==> config.mk <==
export PLATFORM = ihp-sg13g2
export DESIGN_NAME = scc_mem_arbiter
export DESIGN_NICKNAME = d
export VERILOG_FILES = /design/src/rtl/scc_mem_arbiter.sv
export SDC_FILE = /design/constraint.sdc
export NUM_CORES = 1
export LEC_CHECK = 0
export ABC_AREA = 1
export BUFFER_PORTS_ARGS = -buffer_cell sg13g2_buf_2
export CAP_MARGIN = 10
export CORE_MARGIN = 20
export CORE_UTILIZATION = 50
export CTS_BUF_LIST = sg13g2_buf_4 sg13g2_buf_8 sg13g2_buf_16
export CTS_CLUSTER_SIZE = 4
export DETAILED_ROUTE_END_ITERATION = 16
export PLACE_DENSITY = 0.83
export SYNTH_ARGS = -nofsm -noshare
export SYNTH_HDL_FRONTEND = slang
export SYNTH_SLANG_ARGS = --single-unit
==> constraint.sdc <==
create_clock -name clk -period 1.8 [get_ports clk]
set_input_delay 0 -clock clk [delete_from_list [all_inputs] [get_ports clk]]
set_output_delay 0 -clock clk [all_outputs]
set_load 0.01 [all_outputs]
==> src/rtl/scc_mem_arbiter.sv <==
// scc_mem_arbiter
//   Memory front-end for the SCC core. Arbitrates the instruction-fetch and
//   data-access requesters onto one unified single-port synchronous memory,
//   with configurable wait states, valid/grant handshakes, halt-aware fetch
//   gating and sticky misalignment error bits.
//
//   Build option: define SCC_ARB_RR_EN for round-robin arbitration on
//   contention (last-served register resets to "fetch"); otherwise data has
//   fixed priority over fetch.
//
// Ports
//   clk, rst               rising-edge clock, asynchronous active-low reset
//   clk_en                 global advance enable (low freezes all state)
//   halt                   core halted, blocks new fetch grants
//   i_req/i_addr           fetch request and byte address
//   i_gnt/i_valid/i_rdata  fetch grant, response strobe, fetched word
//   d_req/d_we/d_addr/d_wdata  data request, write flag, address, write data
//   d_gnt/d_valid/d_rdata  data grant, response strobe, read data (0 on write)
//   mem_addr/mem_re/mem_we/mem_wdata/mem_rdata  unified memory interface
//   busy                   FSM is not idle
//   err_bits               sticky misalignment: [0] fetch, [1] data
module scc_mem_arbiter #(
  parameter int unsigned DATA_W      = 32,
  parameter int unsigned ADDR_W      = 32,
  parameter int unsigned WAIT_STATES = 0
) (
  input  logic              clk,
  input  logic              rst,
  input  logic              clk_en,
  input  logic              halt,
  input  logic              i_req,
  input  logic [ADDR_W-1:0] i_addr,
  output logic              i_gnt,
  output logic              i_valid,
  output logic [DATA_W-1:0] i_rdata,
  input  logic              d_req,
  input  logic              d_we,
  input  logic [ADDR_W-1:0] d_addr,
  input  logic [DATA_W-1:0] d_wdata,
  output logic              d_gnt,
  output logic              d_valid,
  output logic [DATA_W-1:0] d_rdata,
  output logic [ADDR_W-1:0] mem_addr,
  output logic              mem_re,
  output logic              mem_we,
  output logic [DATA_W-1:0] mem_wdata,
  input  logic [DATA_W-1:0] mem_rdata,
  output logic              busy,
  output logic [1:0]        err_bits
);

  localparam int unsigned       LSB_W      = $clog2(DATA_W / 8);
  localparam logic [ADDR_W-1:0] ALIGN_MASK = ADDR_W'((64'd1 << LSB_W) - 64'd1);

  typedef enum logic [1:0] {
    ST_IDLE,
    ST_ACCESS,
    ST_WAIT,
    ST_RESP
  } state_t;

  state_t            state;
  state_t            state_next;
  logic [3:0]        cnt;
  logic [ADDR_W-1:0] addr_q;
  logic [DATA_W-1:0] wdata_q;
  logic [DATA_W-1:0] rdata_q;
  logic              we_q;
  logic              src_d_q;
  logic              mis_q;
  logic [1:0]        err_q;

  logic              i_ok;
  logic              pick_d;
  logic              gnt_i;
  logic              gnt_d;
  logic              mem_done;
  logic              strobe;
  logic [ADDR_W-1:0] sel_addr;

  assign i_ok = i_req & ~halt;

`ifdef SCC_ARB_RR_EN
  // 1 = data channel was served last; on contention the other one wins.
  logic last_d_q;

  assign pick_d = ~last_d_q;

  always_ff @(posedge clk or negedge rst) begin
    if (!rst) begin
      last_d_q <= 1'b0;
    end else if (gnt_i | gnt_d) begin
      last_d_q <= gnt_d;
    end
  end
`else
  assign pick_d = 1'b1;
`endif

  always_ff @(posedge clk or negedge rst) begin
    if (!rst) begin
      state <= ST_IDLE;
    end else if (clk_en) begin
      state <= state_next;
    end
  end

  // Grants are combinational and only possible in IDLE; mem_done marks the
  // last ACCESS/WAIT cycle, on whose closing edge mem_rdata is captured.
  always_comb begin
    state_next = state;
    gnt_i      = 1'b0;
    gnt_d      = 1'b0;
    mem_done   = 1'b0;
    case (state)
      ST_IDLE: begin
        if (clk_en && rst) begin
          if (d_req && (!i_ok || pick_d)) begin
            gnt_d      = 1'b1;
            state_next = ST_ACCESS;
          end else if (i_ok) begin
            gnt_i      = 1'b1;
            state_next = ST_ACCESS;
          end
        end
      end
      ST_ACCESS: begin
        if (WAIT_STATES == 0) begin
          mem_done   = 1'b1;
          state_next = ST_RESP;
        end else begin
          state_next = ST_WAIT;
        end
      end
      ST_WAIT: begin
        if (cnt <= 4'd1) begin
          mem_done   = 1'b1;
          state_next = ST_RESP;
        end
      end
      ST_RESP: state_next = ST_IDLE;
      default: state_next = ST_IDLE;
    endcase
  end

  assign sel_addr = gnt_d ? d_addr : i_addr;

  always_ff @(posedge clk or negedge rst) begin
    if (!rst) begin
      cnt     <= '0;
      addr_q  <= '0;
      wdata_q <= '0;
      rdata_q <= '0;
      we_q    <= 1'b0;
      src_d_q <= 1'b0;
      mis_q   <= 1'b0;
      err_q   <= '0;
    end else if (clk_en) begin
      if (gnt_i | gnt_d) begin
        addr_q  <= sel_addr;
        we_q    <= gnt_d & d_we;
        wdata_q <= gnt_d ? d_wdata : '0;
        src_d_q <= gnt_d;
        mis_q   <= |(sel_addr & ALIGN_MASK);
      end
      if (state == ST_ACCESS) begin
        cnt <= 4'(WAIT_STATES);
      end else if (state == ST_WAIT) begin
        cnt <= cnt - 4'd1;
      end
      if (mem_done) begin
        rdata_q <= (we_q | mis_q) ? '0 : mem_rdata;
        err_q   <= err_q | {mis_q & src_d_q, mis_q & ~src_d_q};
      end
    end
  end

  // Misaligned accesses still walk the FSM but never touch memory.
  assign strobe    = (state == ST_ACCESS) && !mis_q;
  assign mem_re    = strobe & ~we_q;
  assign mem_we    = strobe & we_q;
  assign mem_addr  = strobe ? addr_q : '0;
  assign mem_wdata = mem_we ? wdata_q : '0;

  assign i_gnt    = gnt_i;
  assign d_gnt    = gnt_d;
  assign i_valid  = (state == ST_RESP) && !src_d_q;
  assign d_valid  = (state == ST_RESP) && src_d_q;
  assign i_rdata  = i_valid ? rdata_q : '0;
  assign d_rdata  = d_valid ? rdata_q : '0;
  assign busy     = (state != ST_IDLE);
  assign err_bits = err_q;

endmodule

* Word level (Yosys, flattened, before mapping) *
Index checks and enable logic that the tools add are counted.

cells by class
  $add $sub $neg = 1
  multiply operators = 0
  div/mod/pow operators = 0
  $lt $le $gt $ge = 1
  eq/ne operators = 6
  shift-type cells = 0
  multiplexer cells = 23
  bitwise gates (word level) = 12
  reduce and logical (&&, ||, !) cells = 14

operators by type and width
  kind                   count
  $mux W32               7
  $mux W1                8
  $mux W2                4
  $mux W4                2
  $pmux W2 S4            1
  $and A1 B1 Y1          6
  $reduce_and A2 Y1      3
  $eq A2 B2 Y1 const B   2
  $le A4 B1 Y1 const B   1
  $logic_and A1 B1 Y1    4
  $ne A2 B2 Y1 const B   2
  $reduce_and A4 Y1      1
  $reduce_bool A2 Y1     2
  $sub A4 B1 Y4 const B  1
  $ne A3 B3 Y1 const B   1
  $not A1 Y1             3
  $eq A2 B1 Y1 const B   1
  $logic_not A1 Y1       2
  $logic_not A2 Y1       1
  $or A1 B1 Y1           2
  $or A2 B2 Y2           1
  $pmux W1 S2            1
  $reduce_or A2 Y1       1

word-level totals
  flip-flop bits (word level) = 107
  latch bits = 0
  RAM bits = 0
  memory bits (read-only) = 0
  bits of input ports = 135
  memories kept = 0

* Logic depth before layout (Yosys ltp) *
  depth after elaboration = 8
  mapped depth = 9
  mapped depth without buffers = 7

* Least setup slack after synthesis *
OpenSTA, ideal clock, no wires.

  kind = flip-flop to flip-flop
  start point = reg state[0]
  end point = reg addr_q[23]
  setup time = 124 ps
  arrival = 842 ps
  required time = 1676 ps
  slack = 835 ps
  cell stages (with the launch flop) = 10
  path buffers = 3
  cell sequence = dfrbpq_1 nor2_2 inv_2 nor2_1 nand2_2 nand2_2 buf_8 buf_16 buf_8 a21oi_1

on the way
  longest elaborated chain between the ends = 4
  elaborated cells between the ends (all ways) = 6
  those cells by class = 3 x mux; 1 x bitwise; 2 x reduce/logical

ends and longest elaborated chain
  element                      line  text
  start: declaration           62    state_t state;
  start signal: assignment     104   state <= state_next;
  $logic_not A2 Y1 *           115   case (state)
  $mux W1                      115
  $or A1 B1 Y1                 159   if (gnt_i | gnt_d) begin
  $reduce_and A2 Y1 (no line)  --
  end signal: assignment       160   addr_q <= sel_addr;
  end: declaration             65    logic [ADDR_W-1:0] addr_q;

Every way passes the cells marked *; elsewhere a longest branch is shown, timed or not.
A chain may end at the register's enable or synchronous reset.

* Final worst setup path *
  start point = in rst
  end point = reg addr_q[9]

on the way
  longest elaborated chain between the ends = 5
  elaborated cells between the ends (all ways) = 8
  those cells by class = 5 x mux; 1 x bitwise; 2 x reduce/logical

ends and longest elaborated chain
  element                      line  text
  start: declaration           28    input logic rst,
  $logic_and A1 B1 Y1 *        117   if (clk_en && rst) begin
  $mux W1                      117
  $mux W1                      115
  $or A1 B1 Y1                 159
  $reduce_and A2 Y1 (no line)  --

Marked as above.

==> metrics.txt <==
arrival time worst endpoint=1.85 ns; max_cap viols=0; total congestion overflow=0; Total Power=9.61 mW; Leak Pwr=434 nW; Row Count=37; final count of hold timing violations=0; post-route setup TNS=0 ns; Cell variety after synth=22; Seq cells post-synth=107; CORE AREA=0.0199 sq mm; area leader, netlist=dfrbpq_1; Routed WL per cell=26.7 microns; synthesized area=0.0102 sq mm; post-CTS setup buffer count=0; Switch Pwr=2.54 mW; CP Cell Sequence=dlygate4sd3_1, buf_2, nand2_2, nor2b_2, nand2_2, buf_2, buf_1, buf_1, nor2b_1, a21oi_1, dlygate4sd3_1, a21oi_1; CTS Buf Count=17; number of instances in the placed design=1017; CTS Buffer Depth=2; Required @ worst endpoint=1.96 ns; Slew HR=86.3%; Mapped Cells=709; RSZ-0062 raised after global routing=false; XOR/XNOR Fraction of Synth Area=0.142%; clk sinks=107; share of the clock period used by the worst path=93.7%; Peak VDD IR=9.31 mV; Max stage delay cell, worst path=dlygate4sd3_1; Post-Route WL=31200 microns; # Taps=0; DRT Pass-1 Iters=4; number of diodes=0; synthesized net count=844; register area share after synthesis=51.3%; worst skew pair latency=0.29 ns; Clock Power Share=21.0%; io pins=272; failing checks=max-fanout violations; worst slew pin tran=0.344 ns; GRT Util Overall=12.3%; top cell type's share of synthesized area=51.3%; peak fanout along the critical path=7; status=complete, but fails checks; largest family of logic cells by synthesized area=simple AND/OR/NAND/NOR gates; Area growth syn-to-layout=52.2%; routed vias=6415; Hold/Removal Path Class=in2reg; hold_ws=0.0471 ns; fmax=593 MHz; ANT nets after route=0; global-route wire length before repair=46600 microns; Port Buffers=271; Crit Path Category=in2reg; Mapped Avg Cell Area=14.4 sq um; Slew Limit Fails=0; sequential share of power=50.1%; ranking of synthesized cells by area=dfrbpq_1 (51%), nor2_1 (9.9%), nand2_1 (8.2%); Iteration-0 DRC Markers=420; Compound-Gate Fraction of Synth Area=12.2%; TritonCTS clock tree=done; design area=0.0155 sq mm; H-tree lvl count=4; CP Capture Type=register; Die X=183 microns; dpl cell area=0.0126 sq mm; Die H=183 microns; mux contribution to synthesized area=0%; post-synthesis simple-gate area fraction=25.5%; Worst Clk Skew=0.00193 ns; cell area power density=618 mW/mm^2; DR vias/cell=5.48; DRC=0; delay of the slowest critical-path stage=0.39 ns; Worst Min Path Start=d_req; CP top delay family=buffers and inverters; clk root buf=buf_8; Non-Filler Instances=1170; Final setup viols=0; GP Congestion=0.626; initial antenna violation count=0; Worst-path clk slew=0.03 ns; final net count=1302; share of layout cells above drive strength 1=26.2%; vias in the first global route=6424; final critical-path required period=1.69 ns; Critical R2R Launch=state[0]; YS warnings=1; Logic pwr share=29.0%; largest net degree at the start of global routing=17; initial core utilization=51.2%; die area=0.0335 sq mm; max-fanout violation count=1; Sw Share=26.4%; Worst setup startpoint=rst; startpoint type of the worst setup path=input pin; DP HPWL=21100 microns; WP buf/inv=6; Int Pwr=7.07 mW
## power by group through the flow
| stage | clock network [mW] | registers [mW] | logic, mW |
|---|---|---|---|
| 6_report | 2.01 | 4.81 | 2.79 |
| 5_1_grt | 2.12 | 4.87 | 3.05 |
| 4_1_cts | 2.04 | 4.79 | 2.68 |
| 3_5_place_dp | 0 | 4.81 | 2.44 |
| 3_3_place_gp | 0 | 4.81 | 2.39 |
| 2_1_floorplan | 0 | 4.73 | 1.65 |
## repair_timing
| item | 4_1_cts | 5_1_grt |
|---|---|---|
| hold buffers | 131 | 0 |
| endpoints found under the setup margin | 0 | 3 |
| gates resized for setup | 0 | 1 |
| hold endpoints to repair | 104 | 0 |
## registers in the layout, summed over array words and instances (netlist names)
name / flops
src_d_q: 1
wdata_q: 32
addr_q: 32
err_bits: 2
cnt: 4
state: 2
mis_q: 1
rdata_q: 32
we_q: 1
## per-stage QoR
stage	setup slack (ns)	util [%]
final	0.113	78.0
after global routing	0.0224	78.0
after CTS	0.173	78.0
after detailed placement	0.531	63.3
after global placement	0.607	63.3
after floorplan	0.835	-
## tightest hold or removal path, cell delays in order
cell and delay (ns):
buf_2 0.06, nor2_1 0.04, nand2_2 0.04, nand3_1 0.07, nand3_1 0.05
## cell usage in the layout, fill, tap and decap left out, drive strengths merged
cell type      n
buf          368
nand2        123
o21ai         73
dlygate4sd3  131
xor2           1
dfrbpq       107
inv           91
a21oi         63
nor3           2
nand2b         1
nor2         142
nor2b         62
nand3          6
## synth_stat cells (all sizes together)
cell type,count
nor2,142
nand2,123
dfrbpq,107
inv,86
o21ai,73
a21oi,63
nor2b,62
buf,43
nand3,6
nor3,2
nand2b,1
xor2,1
## metal layers
layer | wire (microns) | track usage, % | vias to the layer above
Metal5 | 0 | 0 | -
Metal4 | 1350 | 0.634 | 0
Metal3 | 13600 | 18.2 | 228
Metal2 | 16300 | 32.0 | 2998
Metal1 | - | - | 3189
## logic make-up after synthesis
| kind of cell | after synthesis |
|---|---|
| AO/OA/AOI/OAI | 136 |
| XOR/XNOR | 1 |
| buffers and inverters | 129 |
| flip-flops | 107 |
| AND/OR/NAND/NOR | 336 |
## area by class of cell
cell class | count | area (sq um)
fill | 757 | 4390
timing repair buffer | 482 | 5180
sequential | 107 | 5240
clock buffer | 17 | 749
multi-input combinational | 473 | 3870
clock inverter | 5 | 27.2
inverter | 86 | 479
## final timing paths
kind / slack [ns] / endpoint / cells past startpoint
setup / recovery: 0.11 / addr_q[9] / 12
hold / removal: 0.05 / mis_q / 5
setup reg to reg: 0.13 / addr_q[9] / 9
hold reg to reg: 0.29 / rdata_q[11] / 2
max in group asynchronous: 0.59 / rdata_q[8] / 6
min in group asynchronous: 0.32 / wdata_q[17] / 2
(Power assumes the default switching activity.)
